--- config.mk ---
export PLATFORM = asap7
export DESIGN_NAME = muldiv_sequencer
export DESIGN_NICKNAME = d
export VERILOG_FILES = /design/src/rtl/muldiv_sequencer.sv
export SDC_FILE = /design/constraint.sdc
export NUM_CORES = 1
export LEC_CHECK = 0
export BUFFER_PORTS_ARGS = -buffer_cell BUFx4_ASAP7_75t_R
export CORE_MARGIN = 2
export CORE_UTILIZATION = 50
export CORNER = BC
export DETAILED_ROUTE_END_ITERATION = 10
export PLACE_DENSITY = 0.76
export SETUP_SLACK_MARGIN = 10.0
export SKIP_LAST_GASP = 1
export SLEW_MARGIN = 10
export SYNTH_ARGS = -nofsm -noshare
export SYNTH_HDL_FRONTEND = slang
export SYNTH_SLANG_ARGS = --single-unit
--- constraint.sdc ---
# times in ps, capacitances in fF
create_clock -name clk -period 250 [get_ports clk]
set_clock_uncertainty 15 [all_clocks]
set_input_delay 25 -clock clk [delete_from_list [all_inputs] [get_ports clk]]
set_output_delay 25 -clock clk [all_outputs]
set_load 2 [all_outputs]
--- src/rtl/muldiv_sequencer.sv ---
// -----------------------------------------------------------------------------
// muldiv_sequencer
//
// Sequences the shared multiply/divide unit for the multicycle core. A one-cycle
// request from main control starts either the mult or the div unit. The
// sequencer then waits for that unit's stop handshake and loads HI/LO through
// the high/low source muxes. Completion and exceptions are reported back to
// main control, which stalls while busy is high.
//
// Optional feature macro: MULDIV_TIMEOUT_EN
//   defined   : WAIT gives up after TIMEOUT cycles with a timeout_exc pulse
//   undefined : WAIT is unbounded and timeout_exc is tied low
//
// Parameters
//   TIMEOUT  max WAIT cycles before the timeout exception (MULDIV_TIMEOUT_EN)
//   CNT_W    cycle counter width, 2**CNT_W must exceed TIMEOUT
//
// Ports
//   clk           system clock, rising edge
//   reset         asynchronous active-low reset
//   op_valid      one-cycle request strobe from main control
//   op_sel        0 = mult, 1 = div (sampled with op_valid)
//   divisor_zero  B register is zero (sampled with op_valid)
//   abort         exception flush; cancels an op that is still waiting
//   mult_stop     mult unit done
//   div_stop      div unit done
//   div_zero      div unit divide-by-zero flag
//   mult_init     one-cycle mult start pulse
//   div_init      one-cycle div start pulse
//   hilo_sel      HI/LO source-mux select: 0 = mult, 1 = div
//   high_load     HI register load enable
//   low_load      LO register load enable
//   busy          high whenever the sequencer is not idle
//   done          one-cycle completion pulse (HI/LO written)
//   div_zero_exc  one-cycle divide-by-zero exception pulse
//   timeout_exc   one-cycle timeout exception pulse
//   cycles        WAIT-cycle count of the current/last op (debug)
//
// Handshake: op_valid is a single-cycle strobe honoured only in IDLE; there is
// no ready signal, main control holds off new requests while busy is high. The
// unit stop signals are level inputs sampled only in WAIT.
//
// The FSM state is held in the typed signal 'state' so checkers can bind to it.
// -----------------------------------------------------------------------------
module muldiv_sequencer #(
   parameter int TIMEOUT = 64,
   parameter int CNT_W   = 7
) (
   input  logic             clk,
   input  logic             reset,
   input  logic             op_valid,
   input  logic             op_sel,
   input  logic             divisor_zero,
   input  logic             abort,
   input  logic             mult_stop,
   input  logic             div_stop,
   input  logic             div_zero,
   output logic             mult_init,
   output logic             div_init,
   output logic             hilo_sel,
   output logic             high_load,
   output logic             low_load,
   output logic             busy,
   output logic             done,
   output logic             div_zero_exc,
   output logic             timeout_exc,
   output logic [CNT_W-1:0] cycles
);

   typedef enum logic [2:0] {
      S_IDLE  = 3'd0,
      S_START = 3'd1,
      S_WAIT  = 3'd2,
      S_WRITE = 3'd3,
      S_ZEXC  = 3'd4,
      S_TOUT  = 3'd5
   } state_t;

   // Elaboration-time guard on the counter sizing.
   if ((TIMEOUT < 1) || ((2 ** CNT_W) <= TIMEOUT)) begin : g_bad_cfg
      $error("muldiv_sequencer: 2**CNT_W must exceed TIMEOUT and TIMEOUT must be >= 1");
   end

   state_t             state;
   state_t             state_nx;
   logic               op_r;
   logic               op_nx;
   logic [CNT_W-1:0]   counter;
   logic [CNT_W-1:0]   counter_nx;
   logic               own_stop;

   // Only the stop of the unit that was started counts; the other is ignored.
   assign own_stop = op_r ? div_stop : mult_stop;

   always_ff @(posedge clk or negedge reset) begin
      if (!reset) begin
         state   <= S_IDLE;
         op_r    <= 1'b0;
         counter <= '0;
      end else begin
         state   <= state_nx;
         op_r    <= op_nx;
         counter <= counter_nx;
      end
   end

   always_comb begin
      state_nx   = state;
      op_nx      = op_r;
      counter_nx = counter;
      case (state)
         S_IDLE: begin
            if (op_valid) begin
               op_nx = op_sel;
               // A zero divisor is known up front, so the div unit is never started.
               if (op_sel && divisor_zero) state_nx = S_ZEXC;
               else                        state_nx = S_START;
            end
         end
         S_START: begin
            counter_nx = '0;
            state_nx   = S_WAIT;
         end
         S_WAIT: begin
            // The counter only advances while staying in WAIT, so on exit it
            // holds the count that was visible in the final WAIT cycle.
            if (abort) begin
               state_nx = S_IDLE;
            end else if (op_r && div_zero) begin
               state_nx = S_ZEXC;
            end else if (own_stop) begin
               state_nx = S_WRITE;
`ifdef MULDIV_TIMEOUT_EN
            end else if (counter == CNT_W'(TIMEOUT - 1)) begin
               state_nx = S_TOUT;
`endif
            end else if (counter != '1) begin
               counter_nx = counter + 1'b1;
            end
         end
         S_WRITE: state_nx = S_IDLE;  // committed; abort has no effect here
         S_ZEXC:  state_nx = S_IDLE;
         S_TOUT:  state_nx = S_IDLE;
         default: state_nx = S_IDLE;
      endcase
   end

   // Moore decodes of registered state only.
   assign mult_init    = (state == S_START) && !op_r;
   assign div_init     = (state == S_START) &&  op_r;
   assign hilo_sel     = op_r;
   assign high_load    = (state == S_WRITE);
   assign low_load     = (state == S_WRITE);
   assign done         = (state == S_WRITE);
   assign busy         = (state != S_IDLE);
   assign div_zero_exc = (state == S_ZEXC);
`ifdef MULDIV_TIMEOUT_EN
   assign timeout_exc  = (state == S_TOUT);
`else
   assign timeout_exc  = 1'b0;
`endif
   assign cycles       = counter;

endmodule

==> metrics.txt, run 1 <==
# TYPE chip_impl_metric gauge
chip_impl_metric{name="postRouteAntennaNets",unit=""} 0
chip_impl_metric{name="chipHeight",unit="um"} 8.53
chip_impl_metric{name="residual_drc_count",unit=""} 0
chip_impl_metric{name="timing_hold_violations_final",unit=""} 0
chip_impl_metric{name="number_of_synthesis_warnings",unit=""} 1
chip_impl_metric{name="drv_cap",unit=""} 0
chip_impl_metric{name="yosysSeqAreaShare",unit="%"} 40.6
chip_impl_info{name="post-synth-top-count-cell",value="INVx1"} 1
chip_impl_metric{name="port-buffer-count",unit=""} 23
chip_impl_metric{name="numCtsBuffers",unit=""} 3
chip_impl_metric{name="syn_avg_cell_area",unit="um2"} 0.130
chip_impl_info{name="hp-class",value="input port to register"} 1
chip_impl_metric{name="maximum_number_of_pins_on_one_net_before_global_route_repair",unit=""} 13
chip_impl_metric{name="clock_latency",unit="ps"} 30
chip_impl_metric{name="synth.ff_latch_count",unit=""} 11
chip_impl_metric{name="fillers",unit=""} 112
chip_impl_metric{name="dpl_ws",unit="ps"} 26.5
chip_impl_metric{name="finalMaxSlewViolations",unit=""} 0
chip_impl_metric{name="dp.final_hpwl",unit="um"} 188
chip_impl_metric{name="post_drt_wl_per_cell",unit="um"} 1.54
chip_impl_metric{name="power.share.switching",unit="%"} 41.1
chip_impl_metric{name="max_vdd_drop",unit="mV"} 5.21
chip_impl_metric{name="setup.reg_to_reg.worst_slack",unit="ps"} 23
chip_impl_metric{name="power.static_leakage",unit="nW"} 7.55
chip_impl_info{name="critPathCapture",value="cycles[5]$_DFFE_PN0P_"} 1
chip_impl_info{name="result_of_the_run",value="finished, final reports clean"} 1
chip_impl_metric{name="grt_pass1_vias",unit=""} 749
chip_impl_metric{name="timing.max_slew.rel_slack",unit="%"} 77.1
chip_impl_metric{name="starting_density_of_the_core",unit="%"} 53.1
chip_impl_info{name="timing.critical_path.to_type",value="register"} 1
chip_impl_metric{name="timing.final.crit_share",unit="%"} 90.8
chip_impl_metric{name="tightest_slew",unit="ps"} 73.4
chip_impl_metric{name="areaGrowthSynthToFinish",unit="%"} 39.1
chip_impl_metric{name="combPwrFrac",unit="%"} 57.0
chip_impl_info{name="synth.area.top_cells",value="DFFASRHQNx1, AND2x2, INVx1, OA21x2, AND3x1"} 1
chip_impl_metric{name="sequentialPowerShare",unit="%"} 28.5
chip_impl_info{name="timing.rr.start",value="state[0]$_DFFE_PN0P_"} 1
chip_impl_metric{name="design.final.nets",unit=""} 127
chip_impl_metric{name="first_pass_detailed_route_iteration_total",unit=""} 3
chip_impl_info{name="synth.top_cells.by_count",value="INVx1, DFFASRHQNx1, AND2x2"} 1
chip_impl_metric{name="setup_violations",unit=""} 0
chip_impl_info{name="rr_endpoint",value="cycles[5]$_DFFE_PN0P_"} 1
chip_impl_metric{name="p_sw",unit="W"} 0.000124
chip_impl_metric{name="gpl_wtd_cong",unit=""} 0.516
chip_impl_metric{name="design.die.area",unit="um2"} 72.8
chip_impl_metric{name="num_rows",unit=""} 16
chip_impl_metric{name="detailroute.via_count",unit=""} 821
chip_impl_metric{name="power.total",unit="W"} 0.000302
chip_impl_info{name="timing.critical_path.from",value="state[0]$_DFFE_PN0P_"} 1
chip_impl_metric{name="totalNegativeSetupSlack",unit="ps"} 0
chip_impl_metric{name="chipWidth",unit="um"} 8.53
chip_impl_info{name="critPathKind",value="register to register"} 1
chip_impl_metric{name="path_max_fanout",unit=""} 12
chip_impl_metric{name="netlist_instances",unit=""} 79
chip_impl_metric{name="cts_setup_buffers",unit=""} 0
chip_impl_metric{name="p_clk_share",unit="%"} 14.5
chip_impl_metric{name="max-clock-path-buffers",unit=""} 2
chip_impl_info{name="tritoncts",value="done"} 1
chip_impl_metric{name="coreArea",unit="um2"} 19.4
chip_impl_metric{name="achievable_frequency",unit="MHz"} 4410
chip_impl_metric{name="drt_first_iter_violations",unit=""} 25
chip_impl_info{name="dominant_cell_type_by_area_after_synthesis",value="DFFASRHQNx1"} 1
chip_impl_metric{name="global_route.usage.total",unit="%"} 3.96
chip_impl_info{name="dominantRegCellSynth",value="DFFASRHQNx1"} 1
chip_impl_info{name="hold_path.startpoint",value="abort"} 1
chip_impl_metric{name="dpl-instance-area",unit="um2"} 13.7
chip_impl_metric{name="final.min_clock_period",unit="ps"} 227
chip_impl_metric{name="depth_of_the_most_critical_reg_to_reg_path",unit=""} 5
chip_impl_metric{name="synth_area",unit="um2"} 10.3
chip_impl_metric{name="power_report.internal_total",unit="W"} 0.000178
chip_impl_metric{name="cellPowerDensity",unit="nW/um2"} 21100
chip_impl_metric{name="async_reset_ff_share",unit="%"} 100
chip_impl_info{name="cp-start-kind",value="register"} 1
chip_impl_metric{name="grt_pass1_wl",unit="um"} 352
chip_impl_info{name="unrepaired_setup_endpoints_after_global_routing",value="no"} 1
chip_impl_metric{name="synth_largest_type_area_fraction",unit="%"} 40.6
chip_impl_metric{name="ios",unit=""} 25
chip_impl_metric{name="design_area",unit="um2"} 14.3
chip_impl_metric{name="post_cts.resized_instances",unit=""} 0
chip_impl_metric{name="drt-total-wl",unit="um"} 230
chip_impl_metric{name="route.detailed.vias_per_inst",unit=""} 5.51
chip_impl_metric{name="clock_pin_slew_on_the_worst_setup_and_hold_paths",unit="ps"} 15
chip_impl_metric{name="antenna_cells_inserted",unit=""} 0
chip_impl_metric{name="global_route_overflow",unit=""} 0
chip_impl_metric{name="worst-endpoint-required",unit="ps"} 251
chip_impl_metric{name="worst-endpoint-arrival",unit="ps"} 228
chip_impl_metric{name="synth.lib_cells_used.distinct",unit=""} 28
chip_impl_metric{name="cts_num_sinks",unit=""} 11
chip_impl_metric{name="worst_slack",unit="ps"} 23.1
chip_impl_metric{name="cts_htree_levels",unit=""} 1
chip_impl_metric{name="layout-drive-gt1-share",unit="%"} 45.3
chip_impl_info{name="root_buffer",value="BUFx2"} 1
==> worst min path at each step <==
stage	depth (start not counted)	slack (ps)	to
global placement	1	19	cycles[3]$_DFFE_PN0P_
floorplan	0	-7	cycles[0]$_DFFE_PN0P_
global route	3	4	state[0]$_DFFE_PN0P_
CTS	2	0.2	state[2]$_DFFE_PN0P_
finish	3	6	state[0]$_DFFE_PN0P_
detailed placement	1	20	cycles[3]$_DFFE_PN0P_
==> power groups by stage <==
stage | combinational, W | clock [W] | sequential, W
floorplan | 0.000118 | 0 | 0.0000874
global placement | 0.000170 | 0 | 0.0000870
detailed placement | 0.000171 | 0 | 0.0000874
CTS | 0.000172 | 0.0000441 | 0.0000860
global route | 0.000178 | 0.0000475 | 0.0000875
finish | 0.000172 | 0.0000437 | 0.0000860
==> cell type report <==
class                           count  area [um2]  area share (%)
Clock buffer                        4       0.292            2.04
Inverter                           13       0.583            4.08
Multi-Input combinational cell     49        5.07            35.5
Sequential cell                    11        4.17            29.2
Tap cell                           32       0.933            6.52
Tie cell                           12       0.525            3.67
Timing Repair Buffer               28        2.73            19.1
==> state kept, by name, summed over array words and instances (netlist names) <==
register  count
cycles        7
hilo_sel      1
state         3
==> placed cells by master, fill, tap and decap left out <==
master        n
NAND2x1       2
INVx1        12
BUFx3         1
BUFx4        23
OA21x2        5
AO33x2        1
NOR2x1        4
OR3x1         2
AO21x2        1
AO221x1       3
OR5x1         1
TIEHIx1      11
BUFx2         8
AO21x1        3
OA211x2       1
OR3x4         1
OR4x2         1
TIELOx1       1
AND2x2        6
NOR3x1        2
AOI21x1       1
AO32x1        1
DFFASRHQNx1  11
OR2x2         4
INVx2         1
AND3x1        5
OAI21x1       3
OR4x1         1
AND5x1        1
==> per-stage QoR <==
stage	std cells	utilization (%)	hold slack [ps]
final	149	73.9	5.77
after global placement	141	70.9	19.3
after detailed placement	141	70.9	19.5
after floorplan	89	-	-6.90
after global routing	149	73.9	4.19
after CTS	148	73.5	0.162
==> worst max-delay path: stages, from the launching register on <==
cell,delay [ps]
DFFASRHQNx1,52
INVx1,14
OR3x1,27
OR5x1,62
OR4x1,35
OAI21x1,7
==> logic make-up (layout without fill, tap and decap cells) <==
| group | Yosys count | after routing | share of synthesized area [%] |
|---|---|---|---|
| other cells | 2 | 12 | 0.851 |
| flops | 11 | 11 | 40.6 |
| buf+inv | 17 | 45 | 9.22 |
| simple gates | 30 | 30 | 28.4 |
| compound gates | 19 | 19 | 21.0 |
==> per-layer routing <==
layer	track usage, %	routed length (um)	share of wire (%)	up-vias
M7	0	0	0	-
M6	0	0	0	0
M5	2.24	18	7.8	0
M4	2.44	27	12	15
M3	6.43	97	42	50
M2	8.56	86	37	424
M1	-	-	-	332
==> repair_timing <==
item | CTS | global route
hold buffers | 3 | 1
hold endpoints to repair | 12 | 2
endpoints found under the setup margin | 0 | 0
(Power assumes the default switching activity.)
==> inputs of run 2 (changes only) <==
- CORE_UTILIZATION: 50 -> 53
- CTS_BUF_LIST: unset -> BUFx4_ASAP7_75t_R
- PLACE_DENSITY: 0.76 -> 0.79
==> run 2 against run 1 <==
Flip-flop and latch count unchanged. First-iteration DRC count increased by 64%. Die area decreased by 3.0%. Clock-buffer cell count unchanged. Global-route usage increased by 0.51 points. Cell count unchanged. Critical endpoint unchanged. Highest routed layer unchanged.
==> metrics.txt, run 2 (synthesized netlist as in run 1, its figures left out) <==
# TYPE chip_impl_metric gauge
chip_impl_metric{name="worst_path_largest_cell_delay",unit="ps"} 61
chip_impl_metric{name="port-buffer-count",unit=""} 23
chip_impl_metric{name="clock_latency",unit="ps"} 36
chip_impl_metric{name="largest_register_ff_count",unit=""} 7
chip_impl_metric{name="numCtsBuffers",unit=""} 3
chip_impl_metric{name="first_pass_detailed_route_iteration_total",unit=""} 3
chip_impl_metric{name="drv_cap",unit=""} 0
chip_impl_metric{name="max-clock-path-buffers",unit=""} 2
chip_impl_metric{name="p_clk_share",unit="%"} 18.8
chip_impl_metric{name="cts_num_sinks",unit=""} 11
chip_impl_info{name="tritoncts",value="done"} 1
chip_impl_metric{name="drt_first_iter_violations",unit=""} 41
chip_impl_metric{name="residual_drc_count",unit=""} 0
chip_impl_info{name="unrepaired_setup_endpoints_after_global_routing",value="no"} 1
chip_impl_metric{name="timing.final.crit_share",unit="%"} 91.5
chip_impl_metric{name="clock_pin_slew_on_the_worst_setup_and_hold_paths",unit="ps"} 12
chip_impl_metric{name="route.detailed.vias_per_inst",unit=""} 5.82
chip_impl_metric{name="cts_setup_buffers",unit=""} 0
chip_impl_metric{name="timing_hold_violations_final",unit=""} 0
chip_impl_metric{name="chipWidth",unit="um"} 8.40
chip_impl_metric{name="setup_violations",unit=""} 0
chip_impl_metric{name="antenna_cells_inserted",unit=""} 0
chip_impl_metric{name="routedLengthm2",unit="um"} 79
chip_impl_metric{name="dp.final_hpwl",unit="um"} 196
chip_impl_metric{name="timing.max_slew.rel_slack",unit="%"} 77.8
chip_impl_metric{name="power_report.internal_total",unit="W"} 0.000197
chip_impl_metric{name="maximum_number_of_pins_on_one_net_before_global_route_repair",unit=""} 13
chip_impl_metric{name="design.final.nets",unit=""} 129
chip_impl_metric{name="p_sw",unit="W"} 0.000128
chip_impl_metric{name="dpl-instance-area",unit="um2"} 13.7
chip_impl_metric{name="coreArea",unit="um2"} 17.5
chip_impl_info{name="critical_path.slowest_cell",value="OR5x1"} 1
chip_impl_metric{name="drt-total-wl",unit="um"} 249
chip_impl_metric{name="grt_pass1_wl",unit="um"} 393
chip_impl_metric{name="cp.buffers_inverters",unit=""} 1
chip_impl_info{name="crit_path_cell_trace",value="INVx1 -> OR3x1 -> OR5x1 -> OR4x1 -> OAI21x1"} 1
chip_impl_metric{name="worst-endpoint-required",unit="ps"} 257
chip_impl_info{name="hp-class",value="input port to asynchronous set/reset pin"} 1
chip_impl_metric{name="chipHeight",unit="um"} 8.40
chip_impl_metric{name="starting_density_of_the_core",unit="%"} 58.8
chip_impl_metric{name="postRouteAntennaNets",unit=""} 0
chip_impl_metric{name="path_max_fanout",unit=""} 12
chip_impl_metric{name="global_route_overflow",unit=""} 0
chip_impl_info{name="critPathKind",value="register to register"} 1
chip_impl_metric{name="layout-drive-gt1-share",unit="%"} 46.2
chip_impl_metric{name="totalNegativeSetupSlack",unit="ps"} 0
chip_impl_info{name="root_buffer",value="BUFx4"} 1
chip_impl_metric{name="power.static_leakage",unit="nW"} 7.77
chip_impl_metric{name="areaGrowthSynthToFinish",unit="%"} 41.1
chip_impl_info{name="timing.critical_path.to_type",value="register"} 1
chip_impl_info{name="critPathTopFamily",value="simple AND/OR/NAND/NOR gates"} 1
chip_impl_metric{name="wl_m4",unit="um"} 26
chip_impl_info{name="result_of_the_run",value="finished, final reports clean"} 1
chip_impl_metric{name="grt_pass1_vias",unit=""} 860
chip_impl_metric{name="worst-endpoint-arrival",unit="ps"} 236
chip_impl_metric{name="max_vdd_drop",unit="mV"} 5.65
chip_impl_info{name="mostFrequentLayoutCell",value="BUFx4"} 1
chip_impl_metric{name="cellPowerDensity",unit="nW/um2"} 22400
chip_impl_metric{name="design.die.area",unit="um2"} 70.6
chip_impl_metric{name="m3_wirelength",unit="um"} 125
chip_impl_metric{name="finalMaxSlewViolations",unit=""} 0
chip_impl_metric{name="ios",unit=""} 25
chip_impl_metric{name="post_cts.resized_instances",unit=""} 0
chip_impl_metric{name="sequentialPowerShare",unit="%"} 26.8
chip_impl_info{name="cp-start-kind",value="register"} 1
chip_impl_metric{name="global_route.usage.total",unit="%"} 4.47
chip_impl_metric{name="num_rows",unit=""} 15
chip_impl_metric{name="tightest_slew",unit="ps"} 71.0
chip_impl_metric{name="gpl_wtd_cong",unit=""} 0.524
chip_impl_metric{name="detailroute.via_count",unit=""} 867
chip_impl_info{name="layout_common_cells",value="BUFx4, INVx1, DFFASRHQNx1, TIEHIx1"} 1
chip_impl_metric{name="achievable_frequency",unit="MHz"} 4370
chip_impl_metric{name="power.share.switching",unit="%"} 39.4
chip_impl_metric{name="design_area",unit="um2"} 14.5
chip_impl_metric{name="fillers",unit=""} 89
chip_impl_metric{name="post_drt_wl_per_cell",unit="um"} 1.67
chip_impl_metric{name="cts_htree_levels",unit=""} 1
chip_impl_metric{name="final.min_clock_period",unit="ps"} 229
chip_impl_metric{name="combPwrFrac",unit="%"} 54.4
run 2: metrics by stage:
step,power [W],utilization [%],setup slack [ps],hold slack (ps),instances
2_1_floorplan,0.000206,-,39.7,-6.90,89
4_1_cts,0.000325,82.9,23.3,1.65,149
3_5_place_dp,0.000259,78.1,25.6,19.7,139
5_1_grt,0.000336,82.9,18.7,2.49,149
3_3_place_gp,0.000258,78.1,27.7,19.6,139
6_report,0.000325,82.9,21.3,1.37,149
run 2: final timing paths:
path	startpoint	slack, ps	depth (start not counted)	end
max in group asynchronous	reset	208	3	cycles[0]$_DFFE_PN0P_
max reg2reg	state[0]$_DFFE_PN0P_	21	5	cycles[5]$_DFFE_PN0P_
min reg2reg	cycles[5]$_DFFE_PN0P_	25	1	cycles[5]$_DFFE_PN0P_
min	reset	1	3	cycles[1]$_DFFE_PN0P_
max	state[0]$_DFFE_PN0P_	21	5	cycles[5]$_DFFE_PN0P_
min in group clk	op_valid	6	3	state[2]$_DFFE_PN0P_
run 2: what timing repair did:
item | CTS | global route
hold buffers | 6 | 0
endpoints found under the hold margin | 14 | 0
setup endpoints to repair | 0 | 0
run 2: power groups by stage:
stage	clock (W)	combinational, W	sequential [W]
global placement	0	0.000170	0.0000875
floorplan	0	0.000118	0.0000874
global route	0.0000647	0.000184	0.0000881
detailed placement	0	0.000171	0.0000879
finish	0.0000611	0.000177	0.0000871
CTS	0.0000623	0.000176	0.0000868
run 2: final cells by class:
type	instances	area, um2	area share [%]
inverters	13	0.583	4.02
well taps	30	0.875	6.03
clock buffers	4	0.408	2.81
flip-flops and latches	11	4.17	28.7
tie cells	12	0.525	3.62
repair buffers	30	2.87	19.8
multi-input cells	49	5.07	35.0
run 2: tightest hold or removal path, stage by stage:
cell	delay [ps]
BUFx2	10
BUFx4	16
BUFx2	23
run 2: layer usage:
metal / share of wire, % / GRT usage (%) / vias to the layer above
M7: 0 / 0 / -
M6: 0 / 0 / 0
M5: 7.2 / 2.87 / 0
M4: 10 / 1.71 / 20
M3: 50 / 8.78 / 61
M2: 32 / 8.57 / 450
M1: - / - / 336
==> inputs of run 3 (changes only) <==
- CORE_MARGIN: 2 -> 1.5
- SETUP_SLACK_MARGIN: 10.0 -> unset
==> run 3 against run 2 <==
Sequential power decreased by 0.5%. Register-to-register slack gained 2 ps. Non-clock buffer count decreased by 1. Sequential share of layout area is 0.15 points higher. Global-route usage grew 1.5 points. Clock-buffer cell count stayed put. Die area down 22%. Setup slack gained 2.2 ps. Clock power increased by 0.7%. Combinational power about the same. Core utilization is 1.4 points lower. Largest cell class unchanged.
==> metrics.txt, run 3 (synthesized netlist as in run 1, its figures left out) <==
# TYPE chip_impl_metric gauge
chip_impl_info{name="result_of_the_run",value="finished, final reports clean"} 1
chip_impl_metric{name="grt_pass1_vias",unit=""} 847
chip_impl_metric{name="gpl_wtd_cong",unit=""} 0.515
chip_impl_info{name="tritoncts",value="done"} 1
chip_impl_metric{name="worst-endpoint-arrival",unit="ps"} 234
chip_impl_metric{name="clock_latency",unit="ps"} 36
chip_impl_metric{name="num_rows",unit=""} 15
chip_impl_metric{name="maximum_number_of_pins_on_one_net_before_global_route_repair",unit=""} 13
chip_impl_metric{name="setup_violations",unit=""} 0
chip_impl_metric{name="achievable_frequency",unit="MHz"} 4410
chip_impl_metric{name="finalNonFillerCells",unit=""} 148
chip_impl_metric{name="areaGrowthSynthToFinish",unit="%"} 40.4
chip_impl_metric{name="grtUsagem3",unit="%"} 11.2
chip_impl_metric{name="dpl_ws",unit="ps"} 26.4
chip_impl_metric{name="grt_use_m4",unit="%"} 3.75
chip_impl_metric{name="clock_pin_slew_on_the_worst_setup_and_hold_paths",unit="ps"} 12
chip_impl_metric{name="coreArea",unit="um2"} 17.7
chip_impl_metric{name="timing.final.crit_share",unit="%"} 90.6
chip_impl_metric{name="tightest_slew",unit="ps"} 72.8
chip_impl_metric{name="detailroute.via_count",unit=""} 878
chip_impl_metric{name="worst-endpoint-required",unit="ps"} 257
chip_impl_metric{name="placed_cells",unit=""} 139
chip_impl_metric{name="cts_htree_levels",unit=""} 1
chip_impl_metric{name="postRouteAntennaNets",unit=""} 0
chip_impl_metric{name="path_max_fanout",unit=""} 12
chip_impl_metric{name="layout-drive-gt1-share",unit="%"} 45.8
chip_impl_metric{name="dp.final_hpwl",unit="um"} 193
chip_impl_metric{name="cellPowerDensity",unit="nW/um2"} 22400
chip_impl_metric{name="numCtsBuffers",unit=""} 3
chip_impl_metric{name="port-buffer-count",unit=""} 23
chip_impl_metric{name="timing.hold.worst_path_depth",unit=""} 3
chip_impl_info{name="hold_path_endpoint",value="state[1]$_DFFE_PN0P_"} 1
chip_impl_metric{name="timing_hold_violations_final",unit=""} 0
chip_impl_metric{name="finalMaxSlewViolations",unit=""} 0
chip_impl_metric{name="totalNegativeSetupSlack",unit="ps"} 0
chip_impl_metric{name="fillers",unit=""} 91
chip_impl_metric{name="timing.max_slew.rel_slack",unit="%"} 77.3
chip_impl_metric{name="worst_slack",unit="ps"} 23.5
chip_impl_metric{name="cts_num_sinks",unit=""} 11
chip_impl_info{name="unrepaired_setup_endpoints_after_global_routing",value="no"} 1
chip_impl_metric{name="max_vdd_drop",unit="mV"} 5.59
chip_impl_metric{name="grt_pass1_wl",unit="um"} 393
chip_impl_metric{name="first_pass_detailed_route_iteration_total",unit=""} 4
chip_impl_metric{name="max-clock-path-buffers",unit=""} 2
chip_impl_info{name="hold_path.startpoint",value="abort"} 1
chip_impl_metric{name="design_area",unit="um2"} 14.4
chip_impl_info{name="rr_endpoint",value="cycles[5]$_DFFE_PN0P_"} 1
chip_impl_info{name="layout_common_cells",value="BUFx4, INVx1, DFFASRHQNx1, TIEHIx1, AND2x2"} 1
chip_impl_metric{name="chipHeight",unit="um"} 7.40
chip_impl_metric{name="design.die.area",unit="um2"} 54.8
chip_impl_metric{name="power.static_leakage",unit="nW"} 7.73
chip_impl_info{name="grt_max_usage_layer",value="M2"} 1
chip_impl_metric{name="final_core_util",unit="%"} 81.5
chip_impl_metric{name="use_m2",unit="%"} 11.5
chip_impl_info{name="timing.critical_path.to_type",value="register"} 1
chip_impl_metric{name="design.final.nets",unit=""} 128
chip_impl_info{name="timing.rr.start",value="hilo_sel$_DFFE_PN0P_"} 1
chip_impl_metric{name="setup.reg_to_reg.worst_slack",unit="ps"} 23
chip_impl_metric{name="global_route.usage.total",unit="%"} 5.97
chip_impl_info{name="root_buffer",value="BUFx4"} 1
chip_impl_metric{name="chipWidth",unit="um"} 7.40
chip_impl_metric{name="drt-total-wl",unit="um"} 240
chip_impl_metric{name="ios",unit=""} 25
chip_impl_metric{name="dpl-instance-area",unit="um2"} 13.7
chip_impl_info{name="critPathKind",value="register to register"} 1
chip_impl_metric{name="depth_of_the_most_critical_reg_to_reg_path",unit=""} 5
chip_impl_metric{name="drt_first_iter_violations",unit=""} 18
chip_impl_metric{name="route.detailed.vias_per_inst",unit=""} 5.93
chip_impl_info{name="mostFrequentLayoutCell",value="BUFx4"} 1
chip_impl_metric{name="largest_register_ff_count",unit=""} 7
chip_impl_metric{name="post_drt_wl_per_cell",unit="um"} 1.62
chip_impl_metric{name="starting_density_of_the_core",unit="%"} 58.0
chip_impl_info{name="cp-start-kind",value="register"} 1
chip_impl_metric{name="global_route_overflow",unit=""} 0
chip_impl_metric{name="antenna_cells_inserted",unit=""} 0
chip_impl_info{name="hp-class",value="input port to register"} 1
chip_impl_metric{name="drv_cap",unit=""} 0
chip_impl_metric{name="residual_drc_count",unit=""} 0
chip_impl_metric{name="final.min_clock_period",unit="ps"} 227
==> run 3: cell count changes in the layout (fill, tap and decap cells not counted) <==
cell,delta
BUFx2,-1
==> run 3: how the worst max path moves through the flow <==
stage / start / endpoint / slack (ps) / depth (start not counted)
2_1_floorplan: cycles[0]$_DFFE_PN0P_ / cycles[5]$_DFFE_PN0P_ / 40 / 6
3_3_place_gp: state[0]$_DFFE_PN0P_ / cycles[5]$_DFFE_PN0P_ / 28 / 5
3_5_place_dp: hilo_sel$_DFFE_PN0P_ / cycles[5]$_DFFE_PN0P_ / 26 / 5
4_1_cts: hilo_sel$_DFFE_PN0P_ / cycles[5]$_DFFE_PN0P_ / 24 / 5
5_1_grt: hilo_sel$_DFFE_PN0P_ / cycles[5]$_DFFE_PN0P_ / 17 / 5
6_report: hilo_sel$_DFFE_PN0P_ / cycles[5]$_DFFE_PN0P_ / 23 / 5
==> run 3: final cells by class <==
| type | instances | area, um2 | area share [%] |
|---|---|---|---|
| Clock buffer | 4 | 0.408 | 2.83 |
| Inverter | 13 | 0.583 | 4.04 |
| Multi-Input combinational cell | 49 | 5.07 | 35.2 |
| Sequential cell | 11 | 4.17 | 28.9 |
| Tap cell | 30 | 0.875 | 6.06 |
| Tie cell | 12 | 0.525 | 3.64 |
| Timing Repair Buffer | 29 | 2.80 | 19.4 |
==> run 3: critical path, cell delays in order (launching register included) <==
cell         delay (ps)
DFFASRHQNx1          53
AND2x2               23
AO21x1               17
OR5x1                62
OR4x1                35
OAI21x1               6
==> run 3: power breakdown <==
part,switching (W),internal [W]
sequential,0.0000181,0.0000686
clock,0.0000235,0.0000380
combinational,0.0000856,0.0000901
==> run 3: per-layer routing <==
layer  part of all wire (%)  routed length [um]  vias to the layer above
M3                       47                 112                       87
M6                        0                   0                        0
M2                       33                  79                      443
M7                        0                   0                        -
M1                        -                   -                      334
M5                      5.4                  13                        0
M4                       15                  35                       14
==> run 3: repair_timing <==
item / in CTS / in global routing
setup buffers: 0 / 0
endpoints found under the hold margin: 14 / 0
gates resized for setup: 0 / 0
hold buffers: 5 / 0
==> run 3: through the flow <==
step                hold slack (ps)  total power (W)
global placement               19.6         0.000256
CTS                            1.57         0.000324
global route                   1.62         0.000335
floorplan                     -6.90         0.000206
detailed placement             19.6         0.000259
finish                         1.67         0.000324
